==> config.mk <==
export PLATFORM = asap7
export DESIGN_NAME = hazard_unit_flat
export DESIGN_NICKNAME = d
export VERILOG_FILES = /design/src/rtl/hazard_pkg.sv /design/src/rtl/hazard_unit_if.sv /design/src/rtl/hazard_unit_instr_classifier.sv /design/src/rtl/hazard_unit.sv /design/src/flat_wrapper.sv
export SDC_FILE = /design/constraint.sdc
export NUM_CORES = 1
export LEC_CHECK = 0
export ABC_CLOCK_PERIOD_IN_PS = 380
export BUFFER_PORTS_ARGS = -buffer_cell BUFx2_ASAP7_75t_R
export CAP_MARGIN = 20
export CORE_MARGIN = 1.5
export CORE_UTILIZATION = 40
export CORNER = TC
export DETAILED_ROUTE_END_ITERATION = 8
export MAX_ROUTING_LAYER = M5
export PLACE_DENSITY = 0.61
export SLEW_MARGIN = 20
export SYNTH_ARGS = -nofsm -noshare
export SYNTH_HDL_FRONTEND = slang
export SYNTH_SLANG_ARGS = --single-unit
==> constraint.sdc <==
# times in ps, capacitances in fF
create_clock -name clk -period 380 [get_ports clk]
set_input_delay 38 -clock clk [delete_from_list [all_inputs] [get_ports clk]]
set_output_delay 38 -clock clk [all_outputs]
set_load 1 [all_outputs]
==> src/rtl/hazard_pkg.sv <==
// Shared types and opcode field constants for the pipeline interlock controller.
package hazard_pkg;

    typedef enum logic [1:0] {
        CLS_ALU = 2'd0,
        CLS_CMP = 2'd1,
        CLS_MEM = 2'd2,
        CLS_BR  = 2'd3
    } instr_class_t;

    // An entry records either a GPR write (flag=0, tag valid) or a flag write (flag=1).
    typedef struct packed {
        logic       valid;
        logic [3:0] tag;
        logic       flag;
    } sb_entry_t;

    localparam int unsigned OPC_ALU_BIT = 23;
    localparam logic [3:0]  OPC_CMP     = 4'b1000;
    localparam logic [1:0]  OPC_MEM     = 2'b10;
    localparam logic [1:0]  OPC_BR      = 2'b11;
    localparam logic [1:0]  SUB_NONE    = 2'b00;
    localparam int unsigned BIT_USE_B   = 0;
    localparam int unsigned BIT_STORE   = 1;

endpackage

==> src/rtl/hazard_unit_if.sv <==
// Decode-stage / pipeline-control bundle between the core and the hazard unit.
interface hazard_unit_if #(
    parameter int unsigned CNT_W = 16
);
    logic [23:0]      instr_d;
    logic             instr_valid_d;
    logic             branch_taken_e;
    logic             mem_busy;
    logic             stall_f;
    logic             stall_d;
    logic             flush_d;
    logic             bubble_e;
    logic             freeze;
    logic [CNT_W-1:0] stall_cnt;
    logic [CNT_W-1:0] flush_cnt;

    modport master (
        output instr_d, instr_valid_d, branch_taken_e, mem_busy,
        input  stall_f, stall_d, flush_d, bubble_e, freeze, stall_cnt, flush_cnt
    );

    modport slave (
        input  instr_d, instr_valid_d, branch_taken_e, mem_busy,
        output stall_f, stall_d, flush_d, bubble_e, freeze, stall_cnt, flush_cnt
    );
endinterface

==> src/rtl/hazard_unit_instr_classifier.sv <==
// Combinational decode of the decode-stage instruction into read/write usage.
module instr_classifier
    import hazard_pkg::*;
(
    input  logic [23:0]  instr_i,
    output instr_class_t cls_o,
    output logic [3:0]   src_a_o,
    output logic [3:0]   src_b_o,
    output logic [3:0]   reg_o,
    output logic         use_a_o,
    output logic         use_b_o,
    output logic         use_reg_o,
    output logic         dest_valid_o,
    output logic         writes_flags_o,
    output logic         reads_flags_o
);
    logic unused_bits;
    assign unused_bits = ^instr_i[7:2];

    assign src_a_o = instr_i[15:12];
    assign src_b_o = instr_i[11:8];
    assign reg_o   = instr_i[19:16];

    always_comb begin
        if (instr_i[OPC_ALU_BIT] == 1'b0) begin
            cls_o = CLS_ALU;
        end else if (instr_i[23:22] == OPC_BR) begin
            cls_o = CLS_BR;
        end else if (instr_i[23:20] == OPC_CMP) begin
            cls_o = CLS_CMP;
        end else begin
            cls_o = CLS_MEM;
        end
    end

    always_comb begin
        use_a_o        = 1'b0;
        use_b_o        = 1'b0;
        use_reg_o      = 1'b0;
        dest_valid_o   = 1'b0;
        writes_flags_o = 1'b0;
        reads_flags_o  = 1'b0;
        unique case (cls_o)
            CLS_ALU: begin
                use_a_o      = 1'b1;
                use_b_o      = instr_i[BIT_USE_B];
                dest_valid_o = 1'b1;
            end
            CLS_CMP: begin
                use_a_o        = 1'b1;
                use_b_o        = instr_i[BIT_USE_B];
                writes_flags_o = 1'b1;
            end
            CLS_MEM: begin
                use_a_o      = 1'b1;
                use_reg_o    = instr_i[BIT_STORE];
                dest_valid_o = ~instr_i[BIT_STORE];
            end
            CLS_BR: begin
                reads_flags_o = (instr_i[21:20] != SUB_NONE);
            end
            default: ;
        endcase
    end
endmodule

==> src/rtl/hazard_unit.sv <==
// Interlock controller: scoreboard of in-flight writes, stall/flush/freeze priority, debug counters.
module hazard_unit
    import hazard_pkg::*;
#(
    parameter int unsigned SB_DEPTH = 3,
    parameter int unsigned CNT_W    = 16
) (
    input  logic          clk,
    input  logic          reset,
    hazard_unit_if.slave  bus
);
    instr_class_t cls;
    logic [3:0]   src_a, src_b, reg_f;
    logic         use_a, use_b, use_reg, dest_valid, writes_flags, reads_flags;

    instr_classifier u_classifier (
        .instr_i        (bus.instr_d),
        .cls_o          (cls),
        .src_a_o        (src_a),
        .src_b_o        (src_b),
        .reg_o          (reg_f),
        .use_a_o        (use_a),
        .use_b_o        (use_b),
        .use_reg_o      (use_reg),
        .dest_valid_o   (dest_valid),
        .writes_flags_o (writes_flags),
        .reads_flags_o  (reads_flags)
    );

    sb_entry_t [SB_DEPTH-1:0] sb_q;
    logic [CNT_W-1:0]         stall_cnt_q, flush_cnt_q;
    logic                     raw;
    sb_entry_t                issue_entry;

    // Flag entries never match on tag: no instruction writes both a GPR and the flags.
    always_comb begin
        raw = 1'b0;
        for (int unsigned i = 0; i < SB_DEPTH; i++) begin
            if (sb_q[i].valid) begin
                if (sb_q[i].flag) begin
                    raw = raw | reads_flags;
                end else begin
                    raw = raw | (use_a   && (sb_q[i].tag == src_a))
                              | (use_b   && (sb_q[i].tag == src_b))
                              | (use_reg && (sb_q[i].tag == reg_f));
                end
            end
        end
        raw = raw & bus.instr_valid_d;
    end

    always_comb begin
        issue_entry       = '0;
        issue_entry.valid = bus.instr_valid_d && (cls != CLS_BR) && (dest_valid || writes_flags);
        issue_entry.tag   = reg_f;
        issue_entry.flag  = writes_flags;
    end

    assign bus.freeze    = bus.mem_busy;
    assign bus.stall_f   = bus.mem_busy | (~bus.branch_taken_e & raw);
    assign bus.stall_d   = bus.mem_busy | (~bus.branch_taken_e & raw);
    assign bus.flush_d   = ~bus.mem_busy & bus.branch_taken_e;
    assign bus.bubble_e  = ~bus.mem_busy & (bus.branch_taken_e | raw);
    assign bus.stall_cnt = stall_cnt_q;
    assign bus.flush_cnt = flush_cnt_q;

    always_ff @(posedge clk or negedge reset) begin
        if (!reset) begin
            sb_q        <= '0;
            stall_cnt_q <= '0;
            flush_cnt_q <= '0;
        end else if (!bus.mem_busy) begin
            if (bus.branch_taken_e) begin
                sb_q <= {sb_q[SB_DEPTH-2:0], sb_entry_t'('0)};
                if (!(&flush_cnt_q)) flush_cnt_q <= flush_cnt_q + CNT_W'(1);
            end else if (raw) begin
                sb_q <= {sb_q[SB_DEPTH-2:0], sb_entry_t'('0)};
                if (!(&stall_cnt_q)) stall_cnt_q <= stall_cnt_q + CNT_W'(1);
            end else begin
                sb_q <= {sb_q[SB_DEPTH-2:0], issue_entry};
            end
        end
    end
endmodule

==> src/flat_wrapper.sv <==
// flat-port wrapper written by rule: the top's interface ports become plain ports
module hazard_unit_flat import hazard_pkg::*;
#(
    parameter int unsigned SB_DEPTH = 3,
    parameter int unsigned CNT_W    = 16
)
  (clk, reset, bus_instr_d, bus_instr_valid_d, bus_branch_taken_e, bus_mem_busy, bus_stall_f, bus_stall_d, bus_flush_d, bus_bubble_e, bus_freeze, bus_stall_cnt, bus_flush_cnt);
  hazard_unit_if #(.CNT_W(CNT_W)) bus_i ();
  input  logic clk;
  input  logic reset;
  input wire logic [$bits(bus_i.instr_d)-1:0] bus_instr_d;
  input wire logic [$bits(bus_i.instr_valid_d)-1:0] bus_instr_valid_d;
  input wire logic [$bits(bus_i.branch_taken_e)-1:0] bus_branch_taken_e;
  input wire logic [$bits(bus_i.mem_busy)-1:0] bus_mem_busy;
  output wire logic [$bits(bus_i.stall_f)-1:0] bus_stall_f;
  output wire logic [$bits(bus_i.stall_d)-1:0] bus_stall_d;
  output wire logic [$bits(bus_i.flush_d)-1:0] bus_flush_d;
  output wire logic [$bits(bus_i.bubble_e)-1:0] bus_bubble_e;
  output wire logic [$bits(bus_i.freeze)-1:0] bus_freeze;
  output wire logic [$bits(bus_i.stall_cnt)-1:0] bus_stall_cnt;
  output wire logic [$bits(bus_i.flush_cnt)-1:0] bus_flush_cnt;
  assign bus_i.instr_d = bus_instr_d;
  assign bus_i.instr_valid_d = bus_instr_valid_d;
  assign bus_i.branch_taken_e = bus_branch_taken_e;
  assign bus_i.mem_busy = bus_mem_busy;
  assign bus_stall_f = bus_i.stall_f;
  assign bus_stall_d = bus_i.stall_d;
  assign bus_flush_d = bus_i.flush_d;
  assign bus_bubble_e = bus_i.bubble_e;
  assign bus_freeze = bus_i.freeze;
  assign bus_stall_cnt = bus_i.stall_cnt;
  assign bus_flush_cnt = bus_i.flush_cnt;
  hazard_unit #(.SB_DEPTH(SB_DEPTH), .CNT_W(CNT_W)) u_core (.clk(clk), .reset(reset), .bus(bus_i));
endmodule
==> results by group, run 1 <==
Layout
  • Share of layout cells above drive strength 1: 0.404
  • Diodes inserted: 0
  • Register Area: roughly 19 um2
  • Synth-to-layout area growth: 24.1%
  • Multi-input gate area: around 23 um2
  • Filler cells: ~620
  • Net count, final: between 400 and 500

Setup path
  • FF-to-FF End: u_core.bus.stall_cnt[2]$_DFFE_PN0P_
  • Flop-to-flop setup slack: between 4 and 5 ps
  • Family with the most delay on the worst path: compound AO/OA/AOI/OAI gates
  • Cell mode on critical path: BUFx3
  • Crit Path Max Fanout: 4
  • Crit path buf inv count: 2
  • Delay of the slowest critical-path stage: ~77 ps
  • Startpoint Class: flip-flop
  • Worst reg2reg path depth: 8
  • Crit-path cells: BUFx3 > AOI22x1 > OA21x2 > AO32x1 > AO222x2 > AO221x2 > AO21x2 > BUFx3
  • Crit Path Category: flip-flop to primary output
  • Crit path required time: about 340 ps
  • Critical path's slowest cell: DFFASRHQNx1
  • Crit. End Element: primary output
  • Worst Path Arrival: ~360 ps
  • Cell depth of the worst setup path: 8
  • Critical R2R Launch: u_core.sb_q[7]$_DFFE_PN0N_

Clocking
  • CTS tree: built
  • H-tree depth: 2
  • Clk sinks: 50
  • Clk root buf: BUFx4
  • Clk buf depth: 2
  • CTS Buf Count: 5
  • Worst skew pair latency: 59 ps
  • Clk slew on worst S/H paths: roughly 28 ps
  • Hold Buf Count CTS: 0

Die
  • FP Rows: 39
  • Core box area: 113 um2
  • Initial core utilization: 0.408
  • Die Y: ~14 um
  • Die footprint: 188 um2
  • I/O pin total: 66
  • Die Wd: approximately 14 um

Drt
  • Via count: about 3.1k
  • Via density: about 6
  • Initial DRT Pass Iterations: 3
  • Post-DRT Antenna Nets: 0
  • Post-route DRC: 0
  • Total Wirelength: 892 um
  • Wire per inst: between 1.5 and 2 um
  • DR iter-0 viols: 83

GRT
  • Largest net degree at the start of global routing: between 50 and 60
  • First-pass GRT wire length: between 1000 and 1500 um
  • Gr usage total: 0.0767
  • Vias in the first global route: ~3.1k
  • Gr ovfl total: 0

Pwr
  • VDD IR max: roughly 3.5 mV
  • Power density over the cells: between 9000 and 10,000 nW/um2
  • Leak Pwr: about 0.04 uW

Yosys
  • Top cells by area, synth: DFFASRHQNx1 (41%), XOR2x2 (11%), XNOR2x1 (5.7%)
  • Post-synth top area share: 0.413
  • Main synth FF type: DFFASRHQNx1
  • Post-synth top cells: INVx1 (54), DFFASRHQNx1 (50), XOR2x2 (31)
  • Avg Inst Size Synth: between 0.1 and 0.15 um2
  • Cells after synthesis: between 300 and 400
  • FFs w/ async S/R, synth: 1.00
  • Synth area leader: DFFASRHQNx1
  • Synth Cell Area: about 46 um2
  • Yosys reg bits: 50
  • Sequential cell area fraction in the yosys report: 0.413
  • Yosys warns: 1
  • Dominant cell by count in the synthesized netlist: INVx1
  • Distinct cell type count after synthesis: 35

Run status
  • Failing checks: setup timing
  • Outcome: finished, violations left

Timing
  • Hold_ws: 13.7 ps
  • Final clock skew: about 4.2 ps
  • Post-layout min period: about 400 ps
  • Hold Violations, Final: 0
  • Setup-failing EPs final: 3
  • Relative slew slack: 0.266
  • Crit share post-route: 1.05
  • F_max: between 2000 and 2500 MHz
  • Setup ws final: -20.2 ps
  • RSZ-0062 raised after global routing: yes
  • Max Slew Vio Count: 0
  • Tightest Pin Transition: 235 ps

Hold path
  • Hold path startpoint: bus_mem_busy
  • Hold endpoint: u_core.bus.flush_cnt[15]$_DFFE_PN0P_
  • HP Class: input pin to flip-flop
  • Worst Hold Path Cells: 4

Place
  • Final HPWL DP: 698 um
  • Gpl congestion: 0.613
  • Port-buffer cells: 59
  • Dpl ws: roughly 5.7 ps

Run
  • Max_cap viols: 0
[registers in the layout (all words and copies together) (netlist names)]
signal                flops
u_core.sb_q              18
u_core.bus.flush_cnt     16
u_core.bus.stall_cnt     16
[metal layers]
| layer | track usage | routed length (um) | up-vias |
|---|---|---|---|
| M1 | - | - | 1214 |
| M7 | - | 0 | - |
| M3 | 0.111 | 422 | 143 |
| M2 | 0.133 | 358 | 1722 |
| M6 | - | 0 | 0 |
| M4 | 0.0144 | 45 | 47 |
| M5 | 0.0309 | 66 | 0 |
[power breakdown]
group | leakage, uW | total, uW | internal, uW | switching, uW
combinational | 0.0308 | 225 | 126 | 98.9
sequential | 0.00897 | 218 | 184 | 33.6
clock | 0.00120 | 93.9 | 43.2 | 50.6
[cell families after synthesis]
kind of cell           synth area share
AND/OR/NAND/NOR                   0.193
AO/OA/AOI/OAI                     0.116
XOR/XNOR                          0.197
buffers and inverters            0.0797
flip-flops                        0.413
other                          0.000953
[worst max-delay path by stage]
stage,start,end,slack (ps)
global placement,u_core.bus.stall_cnt[4]$_DFFE_PN0P_,u_core.bus.stall_cnt[10]$_DFFE_PN0P_,7
floorplan,u_core.sb_q[14]$_DFFE_PN0N_,bus_stall_f,6
CTS,u_core.sb_q[14]$_DFFE_PN0N_,bus_stall_d,-29
finish,u_core.sb_q[15]$_DFFE_PN0N_,bus_stall_d,-20
detailed placement,u_core.bus.stall_cnt[4]$_DFFE_PN0P_,u_core.bus.stall_cnt[10]$_DFFE_PN0P_,6
global route,u_core.sb_q[14]$_DFFE_PN0N_,bus_stall_d,-31
[per-stage QoR]
| stage | TNS, ps | cell area (um2) | utilization | instances | total power, uW |
|---|---|---|---|---|---|
| 3_5_place_dp | 0 | 55.5 | 0.493 | 505 | 444 |
| 3_3_place_gp | 0 | 55.5 | 0.493 | 505 | 441 |
| 2_1_floorplan | 0 | 48.0 | - | 359 | 362 |
| 5_1_grt | -108 | 57.0 | 0.506 | 519 | 560 |
| 4_1_cts | -95.8 | 57.0 | 0.506 | 519 | 540 |
| 6_report | -59.3 | 57.0 | 0.506 | 519 | 537 |
[tightest hold or removal path: cells and delay by family]
kind                   cells  cell delay [ps]
and+or+nand+nor            1               16
buffers and inverters      2               25
AOI/OAI and AO/OA          1               10
[layout make-up]
type,count,share of cell area
Clock buffer,7,0.0151
Clock inverter,1,0.00179
Inverter,54,0.0415
Multi-Input combinational cell,190,0.408
Sequential cell,50,0.333
Tap cell,78,0.0399
Tie cell,50,0.0384
Timing Repair Buffer,89,0.122
[cell usage in the layout, fill, tap and decap left out, types with 2 or more instances in the layout]
master	count
TIEHIx1	50
AND4x1	14
NOR2x1	4
DFFASRHQNx1	50
BUFx2	56
BUFx3	33
AND2x2	16
OR4x1	9
XNOR2x2	9
AO32x1	2
AND5x1	7
OA211x2	2
NAND2x1	11
AOI21x1	8
XOR2x2	31
OA21x2	11
BUFx8	2
AOI22x1	3
INVx1	54
OR2x2	5
AND3x1	9
BUFx4	5
OR3x1	10
OAI21x1	5
XNOR2x1	15
OR5x1	4
AO21x1	2
AO22x1	5
[timing repair]
action / CTS / global route
endpoints found under the setup margin: 3 / 16
pin swaps: 7 / 5
setup buffers: 6 / 1
resized for setup: 4 / 1
No activity file was read; power rests on OpenSTA's default activity.
==> run 2, diff against run 1 <==
==> constraint.sdc (replaced) <==
# times in ps, capacitances in fF
create_clock -name clk -period 380 [get_ports clk]
set_input_delay 38 -clock clk [delete_from_list [all_inputs] [get_ports clk]]
set_output_delay 38 -clock clk [all_outputs]
set_load 5 [all_outputs]
==> run 2 against run 1 <==
Against the previous run: the run still ends with setup timing unresolved; die area did not move; routed wire length decreased by 0.67%; critical path depth stayed put; via count increased by 0.77%; critical path type unchanged; critical endpoint is now bus_stall_f.
==> results by group, run 2 (synthesis gave the netlist of run 1 again) <==
Drt
  • Wire per inst: 1.73 um (+0.88%)
  • Total Wirelength: 886 um (-0.67%)
  • Via count: 3,150 (+0.77%)
  • DR iter-0 viols: 80 (-3.6%)
  • Post-DRT Antenna Nets: 0 (unchanged)
  • Post-route DRC: 0 (unchanged)
  • Via density: 6.16 (+2.3%)
  • Initial DRT Pass Iterations: 4 (+1)

Setup path
  • Worst Path Arrival: 380 ps (+18 ps)
  • Delay of the slowest critical-path stage: 76 ps (about the same)
  • Crit path required time: 342 ps (about the same)
  • Cell mode on critical path: BUFx6f
  • Crit-path cells: XOR2x2 > OA211x2 > AO32x1 > AO222x2 > AO221x1 > BUFx6f > AO21x2 > BUFx6f
  • FF-to-FF End: u_core.bus.stall_cnt[2]$_DFFE_PN0P_
  • Family with the most delay on the worst path: compound AO/OA/AOI/OAI gates
  • Crit Path Max Fanout: 3 (-1)
  • Crit path buf inv count: 2 (unchanged)
  • Startpoint Class: flip-flop
  • Flop-to-flop setup slack: -7 ps (-11 ps)
  • Crit Path Category: flip-flop to primary output
  • Critical R2R Launch: u_core.sb_q[8]$_DFFE_PN0N_
  • Critical path's slowest cell: DFFASRHQNx1
  • Crit. End Element: primary output
  • Worst reg2reg path depth: 9 (+1)

Die
  • Initial core utilization: 0.408 (unchanged)
  • FP Rows: 39 (unchanged)
  • Die footprint: 188 um2 (unchanged)
  • Die Wd: 13.7 um (unchanged)
  • I/O pin total: 66 (unchanged)
  • Die Y: 13.7 um (unchanged)
  • Core box area: 113 um2 (unchanged)

Timing
  • Post-layout min period: 418 ps (+17.9 ps)
  • Relative slew slack: 0.298 (+0.0319)
  • Hold_ws: 17.1 ps (+3.35 ps)
  • Crit share post-route: 1.10 (+0.0471)
  • Max Slew Vio Count: 0 (unchanged)
  • Final TNS setup: -126 ps (-67.0 ps)
  • Setup-failing EPs final: 7 (+4)
  • F_max: 2390 MHz (-4.3%)
  • RSZ-0062 raised after global routing: yes
  • Hold Violations, Final: 0 (unchanged)
  • Setup ws final: -38.1 ps (-17.9 ps)
  • Final clock skew: 4.88 ps (+0.630 ps)
  • Tightest Pin Transition: 225 ps (-10.2 ps)

Layout
  • Commonest non-fill, non-tap cell in the layout: BUFx2
  • Net count, final: 462 (-1.5%)
  • Share of layout cells above drive strength 1: 0.393 (-0.0110)
  • Most frequent cells in the layout: BUFx2 (56), INVx1 (54), DFFASRHQNx1 (50), TIEHIx1 (50), XOR2x2 (31)
  • Fin util: 0.501 (-0.00518)
  • Largest register FFs: 18 (unchanged)
  • Synth-to-layout area growth: 22.9%
  • Diodes inserted: 0 (unchanged)
  • Top reg by flops: u_core.sb_q

Clocking
  • Worst skew pair latency: 59 ps (about the same)
  • CTS Buf Count: 5 (unchanged)
  • CTS tree: built
  • H-tree depth: 2 (unchanged)
  • Clk buf depth: 2 (unchanged)
  • Clk slew on worst S/H paths: 29 ps (+2 ps)
  • Clk sinks: 50 (unchanged)
  • Clk root buf: BUFx4
  • Hold Buf Count CTS: 0 (unchanged)

Hold path
  • HP Class: input pin to flip-flop
  • Hold path startpoint: bus_mem_busy
  • Hold endpoint: u_core.bus.flush_cnt[15]$_DFFE_PN0P_
  • Worst Hold Path Cells: 4 (unchanged)

Run status
  • Outcome: finished, violations left
  • Failing checks: setup timing

GRT
  • Vias in the first global route: 3,032 (-2.2%)
  • Gr usage total: 0.0763 (-0.000402)
  • Gr ovfl total: 0 (unchanged)
  • Largest net degree at the start of global routing: 51 (unchanged)
  • First-pass GRT wire length: 1470 um (+0.82%)

Place
  • Final HPWL DP: 689 um (-1.3%)
  • Port-buffer cells: 59 (unchanged)
  • Gpl congestion: 0.597 (-2.7%)

Pwr
  • Power density over the cells: 10,100 nW/um2 (+7.5%)
  • VDD IR max: 4.22 mV (+21%)
  • Leak Pwr: 0.0405 uW (-1.2%)

Run
  • Max_cap viols: 0 (unchanged)
==> run 2: changes by cell type in the layout (fill, tap and decap cells not counted) <==
| cell | before | now |
|---|---|---|
| AO221x1 | 0 | 1 |
| AO221x2 | 1 | 0 |
| BUFx3 | 33 | 22 |
| BUFx6f | 0 | 4 |
| BUFx8 | 2 | 1 |
| INVx3 | 0 | 1 |
| INVx5 | 1 | 0 |
| OR4x1 | 9 | 8 |
| OR4x2 | 0 | 1 |
==> run 2: power by group <==
part,internal [uW],switching (uW)
Clock,33.9,48.3
Sequential,184,34.1
Combinational,125,146
==> run 2: worst max-delay path by stage <==
| stage | start | endpoint | slack, ps | cells after the start |
|---|---|---|---|---|
| after floorplan | u_core.sb_q[14]$_DFFE_PN0N_ | bus_stall_f | 0.6 | 9 |
| after detailed placement | u_core.bus.stall_cnt[4]$_DFFE_PN0P_ | u_core.bus.stall_cnt[10]$_DFFE_PN0P_ | 2 | 7 |
| after CTS | u_core.sb_q[14]$_DFFE_PN0N_ | bus_stall_f | -39 | 8 |
| final | u_core.sb_q[14]$_DFFE_PN0N_ | bus_stall_f | -38 | 8 |
| after global placement | u_core.bus.stall_cnt[4]$_DFFE_PN0P_ | u_core.bus.stall_cnt[10]$_DFFE_PN0P_ | 3 | 7 |
| after global routing | u_core.sb_q[14]$_DFFE_PN0N_ | bus_bubble_e | -49 | 9 |
==> run 2: repair_timing <==
item	4_1_cts	5_1_grt
setup endpoints to repair	4	17
pin swaps	1	0
gates resized for setup	7	1
setup buffers	2	0
==> run 2: layout make-up <==
cell class	count	area, um2
fill	615	56.2
multi-input combinational	190	23.3
sequential	50	19.0
timing repair buffer	82	6.59
inverter	54	2.36
tap	78	2.27
tie	50	2.19
clock buffer	6	0.685
clock inverter	1	0.0729
==> run 2: layer usage <==
metal / part of all wire / track usage / vias up / wire [um]
M1: - / - / 1197 / -
M2: 0.40 / 0.134 / 1737 / 351
M6: 0 / - / 0 / 0
M5: 0.054 / 0.0241 / 0 / 48
M4: 0.071 / 0.0167 / 46 / 63
M7: 0 / - / - / 0
M3: 0.48 / 0.113 / 170 / 422
==> run 2: worst register-to-register path: stages (launching register included) <==
cell and delay, ps:
DFFASRHQNx1 79, XOR2x2 42, AND3x1 25, AND5x1 43
OA31x2 27, AO221x1 23, BUFx6f 21, BUFx3 32
AND5x1 52, XNOR2x1 24
==> run 2: metrics by stage <==
stage | instances | area, um2 | setup slack, ps | power (uW)
global placement | 502 | 55.3 | 3.15 | 492
global route | 511 | 56.4 | -49.2 | 593
floorplan | 359 | 48.2 | 0.564 | 412
CTS | 511 | 56.4 | -39.0 | 576
finish | 511 | 56.4 | -38.1 | 571
detailed placement | 502 | 55.3 | 2.13 | 494
